<file path="config.mk">
export PLATFORM = ihp-sg13g2
export DESIGN_NAME = alu_op_encoder
export DESIGN_NICKNAME = d
export VERILOG_FILES = /design/src/rtl/calc_pkg.sv /design/src/rtl/op_to_buttons.sv /design/src/rtl/alu_op_encoder.sv
export SDC_FILE = /design/constraint.sdc
export NUM_CORES = 1
export LEC_CHECK = 0
export ABC_AREA = 1
export BUFFER_PORTS_ARGS = -buffer_cell sg13g2_buf_2
export CAP_MARGIN = 5
export CORE_AREA = 24 24 87 90
export DETAILED_ROUTE_END_ITERATION = 6
export DIE_AREA = 0 0 111 114
export GPL_TIMING_DRIVEN = 1
export HOLD_SLACK_MARGIN = 0.06
export PLACE_DENSITY_LB_ADDON = 0.3
export SLEW_MARGIN = 20
export SYNTH_ARGS = -nofsm -noshare
export SYNTH_HDL_FRONTEND = slang
export SYNTH_SLANG_ARGS = --single-unit
</file>
<file path="constraint.sdc">
create_clock -name clk -period 1.9 [get_ports clk]
set_input_delay 0.285 -clock clk [delete_from_list [all_inputs] [get_ports clk]]
set_output_delay 0.285 -clock clk [all_outputs]
set_load 0.005 [all_outputs]
</file>
<file path="src/rtl/calc_pkg.sv">
// Shared calculator definitions: ALU opcode constants and the button-sequencer state encoding.
package calc_pkg;

  localparam logic [3:0] OP_AND = 4'b0000;
  localparam logic [3:0] OP_OR  = 4'b0001;
  localparam logic [3:0] OP_ADD = 4'b0010;
  localparam logic [3:0] OP_SUB = 4'b0110;
  localparam logic [3:0] OP_SLT = 4'b0111;
  localparam logic [3:0] OP_XOR = 4'b1001;
  localparam logic [3:0] OP_NOR = 4'b1010;
  localparam logic [3:0] OP_SLL = 4'b1101;

  typedef enum logic [1:0] {
    ST_IDLE  = 2'd0,
    ST_SETUP = 2'd1,
    ST_PRESS = 2'd2,
    ST_GAP   = 2'd3
  } enc_state_e;

  function automatic int max3(input int a, input int b, input int c);
    int m;
    m = (a > b) ? a : b;
    return (m > c) ? m : c;
  endfunction

endpackage

</file>
<file path="src/rtl/op_to_buttons.sv">
// Combinational inverse of the button decoder: opcode -> {l,c,r} levels plus an encodable flag.
module op_to_buttons
  import calc_pkg::*;
(
  input  logic [3:0] op_i,
  output logic       valid_o,
  output logic [2:0] btn_o
);

  // Opcode lookup; anything outside the eight supported opcodes is flagged invalid
  always_comb begin
    valid_o = 1'b1;
    btn_o   = 3'b000;
    case (op_i)
      OP_AND:  btn_o = 3'b010;
      OP_OR:   btn_o = 3'b011;
      OP_ADD:  btn_o = 3'b000;
      OP_SUB:  btn_o = 3'b001;
      OP_SLT:  btn_o = 3'b101;
      OP_XOR:  btn_o = 3'b110;
      OP_NOR:  btn_o = 3'b111;
      OP_SLL:  btn_o = 3'b100;
      default: begin
        valid_o = 1'b0;
        btn_o   = 3'b000;
      end
    endcase
  end

endmodule

</file>
<file path="src/rtl/alu_op_encoder.sv">
// Replays a requested ALU opcode as button levels followed by a timed btnd enter pulse.
module alu_op_encoder
  import calc_pkg::*;
#(
  parameter int SETUP_CYC = 4,
  parameter int HOLD_CYC  = 16,
  parameter int GAP_CYC   = 4
) (
  input  logic       clk,
  input  logic       reset,
  input  logic       req_valid,
  input  logic [3:0] req_op,
  output logic       req_ready,
  output logic       btnl,
  output logic       btnc,
  output logic       btnr,
  output logic       btnd,
  output logic       done,
  output logic       err
);

  localparam int MAX_CYC = max3(SETUP_CYC, HOLD_CYC, GAP_CYC);
  localparam int CNT_W   = ($clog2(MAX_CYC) < 1) ? 1 : $clog2(MAX_CYC);

  localparam logic [CNT_W-1:0] S_LOAD = CNT_W'(SETUP_CYC - 1);
  localparam logic [CNT_W-1:0] H_LOAD = CNT_W'(HOLD_CYC - 1);
  localparam logic [CNT_W-1:0] G_LOAD = CNT_W'(GAP_CYC - 1);
  localparam logic [CNT_W-1:0] CNT_ZERO = {CNT_W{1'b0}};
  localparam logic [CNT_W-1:0] CNT_ONE  = CNT_W'(1);

  enc_state_e       state_q;
  logic [CNT_W-1:0] cnt_q;
  logic [2:0]       lvl_q;
  logic             btnd_q;
  logic             ready_q;
  logic             done_q;
  logic             err_q;

  logic             map_valid_s;
  logic [2:0]       map_btn_s;

  op_to_buttons u_op_to_buttons (
    .op_i    (req_op),
    .valid_o (map_valid_s),
    .btn_o   (map_btn_s)
  );

  // Sequencer FSM; every output is a register so nothing on the inputs reaches the buttons combinationally
  always_ff @(posedge clk) begin
    if (reset) begin
      state_q <= ST_IDLE;
      cnt_q   <= CNT_ZERO;
      lvl_q   <= 3'b000;
      btnd_q  <= 1'b0;
      ready_q <= 1'b1;
      done_q  <= 1'b0;
      err_q   <= 1'b0;
    end else begin
      done_q <= 1'b0;
      err_q  <= 1'b0;
      case (state_q)
        ST_IDLE: begin
          if (req_valid && ready_q) begin
            if (map_valid_s) begin
              lvl_q   <= map_btn_s;
              cnt_q   <= S_LOAD;
              ready_q <= 1'b0;
              state_q <= ST_SETUP;
            end else begin
              err_q <= 1'b1;
            end
          end
        end
        ST_SETUP: begin
          if (cnt_q == CNT_ZERO) begin
            cnt_q   <= H_LOAD;
            btnd_q  <= 1'b1;
            state_q <= ST_PRESS;
          end else begin
            cnt_q <= cnt_q - CNT_ONE;
          end
        end
        ST_PRESS: begin
          if (cnt_q == CNT_ZERO) begin
            cnt_q   <= G_LOAD;
            btnd_q  <= 1'b0;
            state_q <= ST_GAP;
          end else begin
            cnt_q <= cnt_q - CNT_ONE;
          end
        end
        ST_GAP: begin
          if (cnt_q == CNT_ZERO) begin
            lvl_q   <= 3'b000;
            done_q  <= 1'b1;
            ready_q <= 1'b1;
            state_q <= ST_IDLE;
          end else begin
            cnt_q <= cnt_q - CNT_ONE;
          end
        end
        default: begin
          cnt_q   <= CNT_ZERO;
          lvl_q   <= 3'b000;
          btnd_q  <= 1'b0;
          ready_q <= 1'b1;
          state_q <= ST_IDLE;
        end
      endcase
    end
  end

  assign req_ready = ready_q;
  assign btnl      = lvl_q[2];
  assign btnc      = lvl_q[1];
  assign btnr      = lvl_q[0];
  assign btnd      = btnd_q;
  assign done      = done_q;
  assign err       = err_q;

endmodule

</file>
==> results of run 1 <==
-- layout make-up --
class / count / area (sq um) / share of cell area [%]
flip-flops and latches: 13 / 637 / 40.2
multi-input cells: 69 / 619 / 39.0
repair buffers: 14 / 125 / 7.89
tie cells: 13 / 94.3 / 5.95
inverters: 13 / 78.0 / 4.92
clock buffers: 3 / 27.2 / 1.72
clock inverters: 1 / 5.44 / 0.343
-- state kept, by name, indices dropped and copies added, names as in the netlist --
| signal | count |
|---|---|
| req_ready | 1 |
| state_q | 2 |
| cnt_q | 4 |
| err | 1 |
| lvl_q | 3 |
| done | 1 |
| btnd | 1 |
-- cells by family (layout without fill, tap and decap cells) --
kind of cell	Yosys count	after routing	share of synthesized area, %
compound gates	18	18	12.8
xor+xnor	1	1	1.08
buf+inv	14	31	6.33
flops	13	13	47.2
other cells	1	13	0.538
simple gates	50	50	32.0
-- worst max path at each step --
| stage | end | slack [ns] | cells after the start |
|---|---|---|---|
| final | cnt_q[1] | 0.88 | 8 |
| after global placement | req_ready | 0.76 | 10 |
| after CTS | cnt_q[1] | 0.87 | 8 |
| after detailed placement | req_ready | 0.72 | 8 |
| after global routing | cnt_q[1] | 0.75 | 8 |
| after floorplan | req_ready | 0.92 | 9 |
-- stage by stage --
stage | hold slack, ns | total power [mW] | utilization, %
floorplan | 0.273 | 0.686 | -
global placement | 0.286 | 0.755 | 40.8
detailed placement | 0.298 | 0.757 | 40.8
CTS | 0.282 | 0.842 | 41.7
global route | 0.280 | 0.897 | 41.7
finish | 0.284 | 0.836 | 41.7
-- layer usage --
layer,share of wire [%],routed length [um],GRT usage (%),vias to the layer above
Metal1,-,-,-,366
Metal3,44,991,4.55,12
Metal5,0,0,0,-
Metal2,54,1210,6.48,276
Metal4,1.6,35,0,0
-- power groups by stage --
stage	sequential (mW)	combinational, mW	clock [mW]
finish	0.497	0.252	0.0877
global route	0.503	0.291	0.103
CTS	0.497	0.254	0.0922
detailed placement	0.505	0.252	0
global placement	0.504	0.251	0
floorplan	0.496	0.190	0
-- placed cells by master, fill, tap and decap left out --
cell type | Yosys | layout
nand2_1 | 22 | 22
a21o_1 | 2 | 2
nor3_1 | 1 | 1
nor2_2 | 1 | 1
inv_2 | 1 | 1
nor3_2 | 1 | 1
nand2b_2 | 1 | 1
a21oi_1 | 11 | 11
inv_4 | 1 | 1
nand2_2 | 5 | 5
nor2_1 | 7 | 7
buf_1 | 1 | 1
xor2_1 | 1 | 1
nand3_1 | 6 | 6
buf_2 | 0 | 16
nor2b_2 | 1 | 1
tiehi | 1 | 13
dfrbpq_1 | 13 | 13
inv_1 | 11 | 12
nand4_1 | 1 | 1
nand2b_1 | 3 | 3
a22oi_1 | 1 | 1
o21ai_1 | 4 | 4
nor4_1 | 1 | 1
-- worst max-delay path: cells and delay by family, from the launching register on --
family / cells / cell delay [ns]
simple gates: 6 / 0.57
flops: 1 / 0.22
compound gates: 1 / 0.07
buf+inv: 1 / 0.04
==> run_results.csv, run 1 <==
group,metric,value,unit
place,postPlaceCellArea,1550,sq um
timing,rsz0062_at_grt,"false",
route,ant_nets,0,
yosys,yosys-top-cells-area,"dfrbpq_1 47%, nand2_1 12%, a21oi_1 7.4%",
worst_setup_path,crit_start,"cnt_q[1]",
place,globalplace.congestion,0.479,
final_layout,stdcell_area,1590,sq um
power,p_int,0.593,mW
power,p_sw,0.244,mW
route,drt-initial-drc-count,40,
timing,worst_pin_slew,0.160,ns
route,first_pass_iters,4,
cts,cts.repair.resized,0,
worst_setup_path,slowest_stage,"dfrbpq_1",
job,drv_cap,0,
power,total_leakage_power,145,nW
place,place_ws,0.724,ns
timing,report.final.slew_viol_count,0,
min_path,worstHoldPathCells,3,
floorplanning,taps,0,
worst_setup_path,r2r_setup_slack,0.88,ns
final_layout,fin_cells,126,
power,switching_share,29.1,%
yosys,synth_common_cells,"22 x nand2_1, 13 x dfrbpq_1, 11 x a21oi_1, 11 x inv_1, 7 x nor2_1",
worst_setup_path,crit_fanout,4,
global_routing,antenna_found_initial,0,
final_layout,fin_nets,134,
cts,cts_made_buffers,3,
timing,setup_ws,0.880,ns
global_routing,grt_pass1_vias,682,
power,p_clk_share,10.5,%
worst_setup_path,critPathMaxStageDelay,0.22,ns
floorplanning,ios,14,
floorplanning,die-height,114,um
global_routing,globalRoute.totalOverflow,0,
yosys,synth_warnings,1,
route,routed_wl,2240,um
worst_setup_path,path_class,"reg -> reg",
yosys,post_synth.cell_area_avg,13.9,sq um
yosys,synth.distinct_cells,23,
worst_setup_path,worst_path_most_repeated_cell,"nand2_1",
min_path,hold_path_end,"err",
floorplanning,core-area,3800,sq um
global_routing,grt_usage,2.70,%
place,dpl.cell_count,122,
worst_setup_path,start_kind,"register",
timing,fmax,0.980,GHz
worst_setup_path,required,1.96,ns
cts,cts-root-buf,"buf_2",
worst_setup_path,worstRegToRegCells,8,
cts,cts_max_level,1,
min_path,hp-start,"req_valid",
cts,clk_path_buf_depth,2,
min_path,hold_path.class,"in -> reg",
yosys,synth_area_leader_cell,"dfrbpq_1",
final_layout,diodes,0,
run_status,status,"complete, no violations",
route,num_vias,654,
global_routing,grt_max_degree,9,
cts,cts.sinks,13,
place,dp_hpwl,1870,um
timing,drv_fanout,0,
yosys,synth_seq_area_share,47.2,%
yosys,ys.flop_type,"dfrbpq_1",
cts,clk_pin_slew,0.07,ns
yosys,yosysTopAreaCellShare,47.2,%
place,place.port_buffers,13,
timing,hold_violations,0,
cts,clk_latency,0.17,ns
power,combPwrFrac,30.1,%
final_layout,layout-drive-gt1-share,21.4,%
worst_setup_path,rr_endpoint,"cnt_q[1]",
power,peakVddDrop,5.02,mV
worst_setup_path,worstPathCellList,"nor3_2 > nand2b_2 > nor2b_2 > nand2_1 > nand2_2 > inv_2 > nand2_1 > a21oi_1",
global_routing,grt_pass1_wl,3820,um
timing,skew,0.000273,ns
route,wl_per_cell,17.7,um
floorplanning,die_area,12700,sq um
timing,tns,0,ns
cts,cts_hold_buf,0,
worst_setup_path,r2r_start,"cnt_q[1]",
power,pwr-share-seq,59.4,%
yosys,synthCells,97,
yosys,ys_seq_elements,13,
timing,setup_violations,0,
route,drcViolationCount,0,
timing,relSlewSlack,93.6,%
final_layout,nFillCells,240,
timing,finalCritPeriodShare,53.7,%
yosys,syn_area,1350,sq um
timing,layout_min_cycle_time,1.02,ns
final_layout,syn2layout_area_growth,17.6,%
cts,cts_tree,"built",
yosys,synth_most_common_cell,"nand2_1",
worst_setup_path,arrival,1.08,ns
cts,post_cts.repair.setup_buffers,0,
floorplanning,start_util,35.4,%
power,power.density,527,nW/um^2
floorplanning,die_w,111,um
worst_setup_path,end_kind,"register",
route,vias_per_cell,5.19,
floorplanning,row_count,16,
Note: power is estimated with default switching activity, not from simulation.
==> inputs of run 2 (changes only) <==
- ABC_AREA: 1 -> 0
- clock period: 1.9 -> 1.1 ns (I/O delays scaled with it)
==> run 2 against run 1 <==
Via count increased by 28%. Critical path depth decreased by 4. Die area unchanged. Worst setup slack got worse by 0.77 ns. Utilization increased by 6.1 points. Fmax increased by 2.7%. Final cell count increased by 10%. Sequential share of layout area decreased by 5.1 points. Critical endpoint is now lvl_q[2].
==> run_results.csv, run 2 <==
group,metric,value,unit
run_status,status,"complete, no violations",
cts,cts_max_level,1,
worst_setup_path,crit_buf_inv,0,
yosys,synth_compound_area_share,17.9,%
worst_setup_path,crit_family,"simple AND/OR/NAND/NOR gates",
final_layout,largestRegisters,"cnt_q x4, lvl_q x3, state_q x2",
yosys,synth_warnings,1,
route,routed_wl,2920,um
yosys,yosysTopAreaCellShare,40.4,%
floorplanning,taps,0,
job,drv_cap,0,
floorplanning,row_count,16,
worst_setup_path,r2r_start,"cnt_q[1]",
cts,cts_made_buffers,3,
final_layout,final_common_cell,"buf_2",
cts,clk_pin_slew,0.07,ns
worst_setup_path,cp.depth,4,
route,wl_per_cell,21.0,um
global_routing,antenna_found_initial,0,
min_path,hold_path.class,"in -> reg",
final_layout,final_cell_mix,"16 x buf_2, 13 x dfrbpq_1, 13 x tiehi",
final_layout,layout-drive-gt1-share,13.7,%
route,drt-metal2-wl,1560,um
timing,skew,0.000465,ns
timing,fmax,1.01,GHz
global_routing,globalRoute.totalOverflow,0,
cts,cts-root-buf,"buf_2",
global_routing,grt_usage,3.33,%
worst_setup_path,crit_fanout,6,
floorplanning,die_area,12700,sq um
floorplanning,die_w,111,um
floorplanning,core-area,3800,sq um
worst_setup_path,end_kind,"register",
cts,clk_path_buf_depth,2,
final_layout,fin_nets,147,
yosys,synth_seq_area_share,40.4,%
timing,drv_fanout,0,
final_layout,syn2layout_area_growth,15.3,%
timing,worst_pin_slew,0.225,ns
global_routing,grt_pass1_wl,4770,um
worst_setup_path,worstPathCellList,"nor4_2 > nand3_1 > and3_1 > mux2_1",
timing,layout_min_cycle_time,0.994,ns
worst_setup_path,r2r_setup_slack,0.11,ns
timing,setup_ws,0.106,ns
worst_setup_path,path_class,"reg -> reg",
yosys,synth_area_leader_cell,"dfrbpq_1",
route,drcViolationCount,0,
place,globalplace.congestion,0.471,
route,drt-initial-drc-count,55,
timing,hold_violations,0,
cts,cts_tree,"built",
timing,relSlewSlack,91.0,%
final_layout,diodes,0,
worst_setup_path,crit_start,"cnt_q[1]",
timing,report.final.slew_viol_count,0,
power,total_leakage_power,128,nW
cts,cts.repair.resized,0,
global_routing,grt_max_degree,9,
cts,cts.sinks,13,
cts,post_cts.repair.setup_buffers,0,
power,power.density,845,nW/um^2
yosys,yosys-top-cells-area,"dfrbpq_1 40%, o21ai_1 6.3%, a21oi_1 3.5%",
worst_setup_path,worstRegToRegCells,4,
timing,tns,0,ns
yosys,syn_area,1580,sq um
place,dp_hpwl,2400,um
worst_setup_path,rr_endpoint,"lvl_q[2]",
route,ant_nets,0,
timing,finalCritPeriodShare,90.4,%
worst_setup_path,start_kind,"register",
power,total_power,1.54,mW
yosys,post_synth.cell_area_avg,15.0,sq um
yosys,synth_common_cells,"13 x dfrbpq_1, 11 x o21ai_1, 7 x nor2_1",
route,first_pass_iters,4,
route,num_vias,835,
worst_setup_path,slowest_stage,"dfrbpq_1",
floorplanning,start_util,41.5,%
yosys,ys_seq_elements,13,
place,place_ws,0.0796,ns
floorplanning,ios,14,
yosys,synth.distinct_cells,27,
yosys,synthSimpleGateAreaFrac,30.6,%
final_layout,top_register,"cnt_q",
yosys,synth_comb_area_leader,"simple AND/OR/NAND/NOR gates",
final_layout,largest_register_ffs,4,
worst_setup_path,arrival,1.06,ns
power,peakVddDrop,4.76,mV
yosys,synthCells,105,
worst_setup_path,worstSetupEndpoint,"lvl_q[2]",
place,place.port_buffers,13,
timing,rsz0062_at_grt,"false",
timing,setup_violations,0,
yosys,ys.flop_type,"dfrbpq_1",
worst_setup_path,critPathMaxStageDelay,0.24,ns
route,dr_wl_metal4,94,um
yosys,synth_most_common_cell,"dfrbpq_1",
yosys,synth_xor_area_share,1.84,%
yosys,synth_mux_area_share,3.45,%
final_layout,nFillCells,244,
global_routing,grt_pass1_vias,800,
cts,clk_latency,0.17,ns
route,vias_per_cell,6.01,
route,routed-wl-metal3,1270,um
floorplanning,die-height,114,um
worst_setup_path,required,1.17,ns
cts,cts_hold_buf,0,
run 2: stage by stage:
stage | util (%) | std cells | cell area (sq um) | hold slack (ns)
floorplan | - | 117 | 1660 | 0.319
global placement | 46.9 | 135 | 1790 | 0.295
detailed placement | 46.9 | 135 | 1790 | 0.299
CTS | 47.8 | 139 | 1820 | 0.104
global route | 47.8 | 139 | 1820 | 0.0962
finish | 47.8 | 139 | 1820 | 0.112
run 2: worst reg2reg max path, stage by stage, from the launching register on:
cell and delay, ns:
dfrbpq_1 0.24, nor4_2 0.17, nand3_1 0.22, and3_1 0.15, mux2_1 0.11
run 2: final cells by class:
type                       instances  area, sq um  share of cell area, %
tie                               13         94.3                   5.19
clock buffer                       3         27.2                   1.50
timing repair buffer              22          183                   10.1
clock inverter                     1         5.44                  0.299
multi-input combinational         83          849                   46.7
sequential                        13          637                   35.0
inverter                           4         21.8                   1.20
run 2: worst min path at each step:
stage	from	to	slack [ns]	depth (start not counted)
after floorplan	req_ready	req_ready	0.32	1
after global placement	reset	state_q[1]	0.30	2
after detailed placement	reset	state_q[1]	0.30	2
after CTS	reset	state_q[1]	0.10	2
after global routing	reset	state_q[1]	0.1	2
final	reset	state_q[1]	0.11	2
run 2: logic make-up (layout without fill, tap and decap cells):
kind of cell,after synthesis,count (layout)
compound gates,27,27
xor+xnor,2,2
buf+inv,8,30
flops,13,13
mux,3,3
other cells,1,13
simple gates,51,51
run 2: layer usage:
layer	vias to the layer above	share of wire, %	track usage [%]
Metal1	436	-	-
Metal5	-	0	0
Metal3	27	43	5.20
Metal2	372	53	8.48
Metal4	0	3.2	0.0771
run 2: report_power, final:
part / internal [mW] / switching [mW]
Combinational: 0.246 / 0.264
Sequential: 0.792 / 0.0807
Clock: 0.0576 / 0.0963
Total: 1.10 / 0.441
==> inputs of run 3 (changes only) <==
- ABC_AREA: 0 -> 1
==> run 3 against run 2 <==
Combinational power fell by 13%. Sequential power fell by 1%. Total power fell by 5.1%. Global-route usage fell by 0.49 points. Fmax rose by 0.96%. Cell area fell by 12%. Register-to-register slack barely moved. Via count fell by 22%. Final cell count fell by 8.6%. Utilization fell by 5.8 points. Largest power group unchanged.
==> run_results.csv, run 3 (synthesis gave the netlist of run 1 again) <==
group,metric,value,unit
floorplanning,start_util,35.4,%
floorplanning,core-area,3800,sq um
cts,cts_tree,"built",
cts,clk_pin_slew,0.07,ns
timing,relSlewSlack,93.6,%
timing,worst_pin_slew,0.161,ns
cts,cts.sinks,13,
global_routing,globalRoute.totalOverflow,0,
worst_setup_path,crit_buf_inv,1,
worst_setup_path,worstRegToRegCells,8,
global_routing,grt_pass1_vias,709,
route,num_vias,653,
final_layout,largest_register_ffs,4,
route,drt-metal2-wl,1250,um
worst_setup_path,r2r_start,"cnt_q[1]",
cts,clk_path_buf_depth,2,
floorplanning,row_count,16,
cts,cts_max_level,1,
cts,clk_latency,0.17,ns
timing,report.final.slew_viol_count,0,
place,dp_hpwl,1850,um
timing,finalCritPeriodShare,89.5,%
route,routed_wl,2240,um
timing,fmax,1.02,GHz
timing,tns,0,ns
worst_setup_path,worstSetupEndpoint,"cnt_q[0]",
run_status,status,"complete, no violations",
final_layout,diodes,0,
power,total_leakage_power,141,nW
route,dr_wl_metal4,26,um
final_layout,largestRegisters,"cnt_q x4, lvl_q x3, state_q x2",
timing,setup_ws,0.116,ns
worst_setup_path,crit_fanout,4,
final_layout,final_cell_mix,"21 x nand2_1, 16 x buf_2, 13 x dfrbpq_1, 13 x tiehi, 12 x inv_1",
final_layout,final_common_cell,"nand2_1",
worst_setup_path,start_kind,"register",
global_routing,antenna_found_initial,0,
global_routing,grt_usage,2.83,%
place,place.port_buffers,13,
timing,rsz0062_at_grt,"false",
global_routing,grt_pass1_wl,4030,um
worst_setup_path,cp.depth,8,
worst_setup_path,required,1.16,ns
worst_setup_path,worst_path_most_repeated_cell,"nand2_2",
route,routed-wl-metal3,964,um
worst_setup_path,path_class,"reg -> reg",
route,drt-initial-drc-count,49,
timing,hold_violations,0,
floorplanning,die_area,12700,sq um
worst_setup_path,r2r_setup_slack,0.12,ns
worst_setup_path,worstPathCellList,"nor3_2 > nand2b_2 > nor2b_2 > nand2_2 > nand2_2 > inv_2 > nand2_1 > a21oi_1",
cts,cts-root-buf,"buf_2",
timing,layout_min_cycle_time,0.984,ns
floorplanning,die_w,111,um
power,peakVddDrop,5.45,mV
global_routing,grt_max_degree,9,
min_path,hold_path.class,"in -> reg",
place,place_ws,0.0423,ns
final_layout,nFillCells,255,
route,ant_nets,0,
timing,setup_violations,0,
worst_setup_path,crit_family,"simple AND/OR/NAND/NOR gates",
job,drv_cap,0,
worst_setup_path,crit_start,"cnt_q[1]",
worst_setup_path,critPathMaxStageDelay,0.23,ns
worst_setup_path,arrival,1.04,ns
route,drcViolationCount,0,
final_layout,layout-drive-gt1-share,22.0,%
timing,skew,0.00200,ns
worst_setup_path,end_kind,"register",
final_layout,top_register,"cnt_q",
route,first_pass_iters,4,
floorplanning,taps,0,
route,vias_per_cell,5.14,
worst_setup_path,slowest_stage,"dfrbpq_1",
worst_setup_path,rr_endpoint,"cnt_q[0]",
cts,cts_made_buffers,3,
final_layout,fin_nets,135,
final_layout,syn2layout_area_growth,18.4,%
floorplanning,ios,14,
timing,drv_fanout,0,
place,globalplace.congestion,0.479,
power,power.density,914,nW/um^2
route,wl_per_cell,17.7,um
floorplanning,die-height,114,um
run 3: cell count changes in the layout (fill, tap and decap cells not counted), moves of 4 or more:
| cell | change |
|---|---|
| o21ai_1 | -7 |
| a21oi_1 | +5 |
| nand2_2 | +6 |
| nand2_1 | +15 |
| or2_1 | -4 |
| inv_1 | +7 |
| buf_1 | -7 |
| nor2b_1 | -6 |
run 3: metal layers:
metal | track usage [%] | share of wire (%) | up-vias
Metal1 | - | - | 369
Metal2 | 7.06 | 56 | 276
Metal3 | 4.60 | 43 | 8
Metal4 | 0 | 1.2 | 0
Metal5 | 0 | 0 | -
run 3: worst min-delay path by stage:
stage | startpoint | to | slack (ns) | cells after the start
after global routing | req_valid | err | 0.16 | 3
final | req_valid | err | 0.16 | 3
after detailed placement | lvl_q[2] | lvl_q[2] | 0.29 | 2
after CTS | req_valid | err | 0.16 | 3
after global placement | lvl_q[1] | lvl_q[1] | 0.29 | 2
after floorplan | req_valid | err | 0.27 | 2
run 3: through the flow:
step / utilization, % / hold WS, ns / power [mW] / area [sq um] / std cells
5_1_grt: 42.0 / 0.162 / 1.56 / 1600 / 127
6_report: 42.0 / 0.164 / 1.46 / 1600 / 127
3_5_place_dp: 41.0 / 0.289 / 1.31 / 1560 / 123
2_1_floorplan: - / 0.272 / 1.18 / 1440 / 109
3_3_place_gp: 41.0 / 0.289 / 1.31 / 1560 / 123
4_1_cts: 41.9 / 0.161 / 1.46 / 1590 / 127
run 3: cell type report:
type / count / area (sq um) / area share [%]
clock buffers: 3 / 27.2 / 1.70
clock inverters: 1 / 5.44 / 0.341
inverters: 13 / 78.0 / 4.89
multi-input cells: 69 / 622 / 39.0
flip-flops and latches: 13 / 637 / 39.9
tie cells: 13 / 94.3 / 5.91
repair buffers: 15 / 132 / 8.30
run 3: where the power goes:
part           internal (mW)  total, mW  switching (mW)
clock network         0.0576      0.152          0.0938
registers              0.793      0.861          0.0677
logic                  0.179      0.446           0.268
run 3: worst reg2reg max path, stage by stage (launching register included):
cell and delay (ns):
dfrbpq_1 0.23, nor3_2 0.14, nand2b_2 0.09, nor2b_2 0.10
nand2_2 0.09, nand2_2 0.07, inv_2 0.04, nand2_1 0.05
a21oi_1 0.06
run 3: repair_timing:
item                                    CTS  global route
endpoints found under the setup margin    0             4
setup buffers                             0             0
resized for setup                         0             1
hold buffers                              0             0
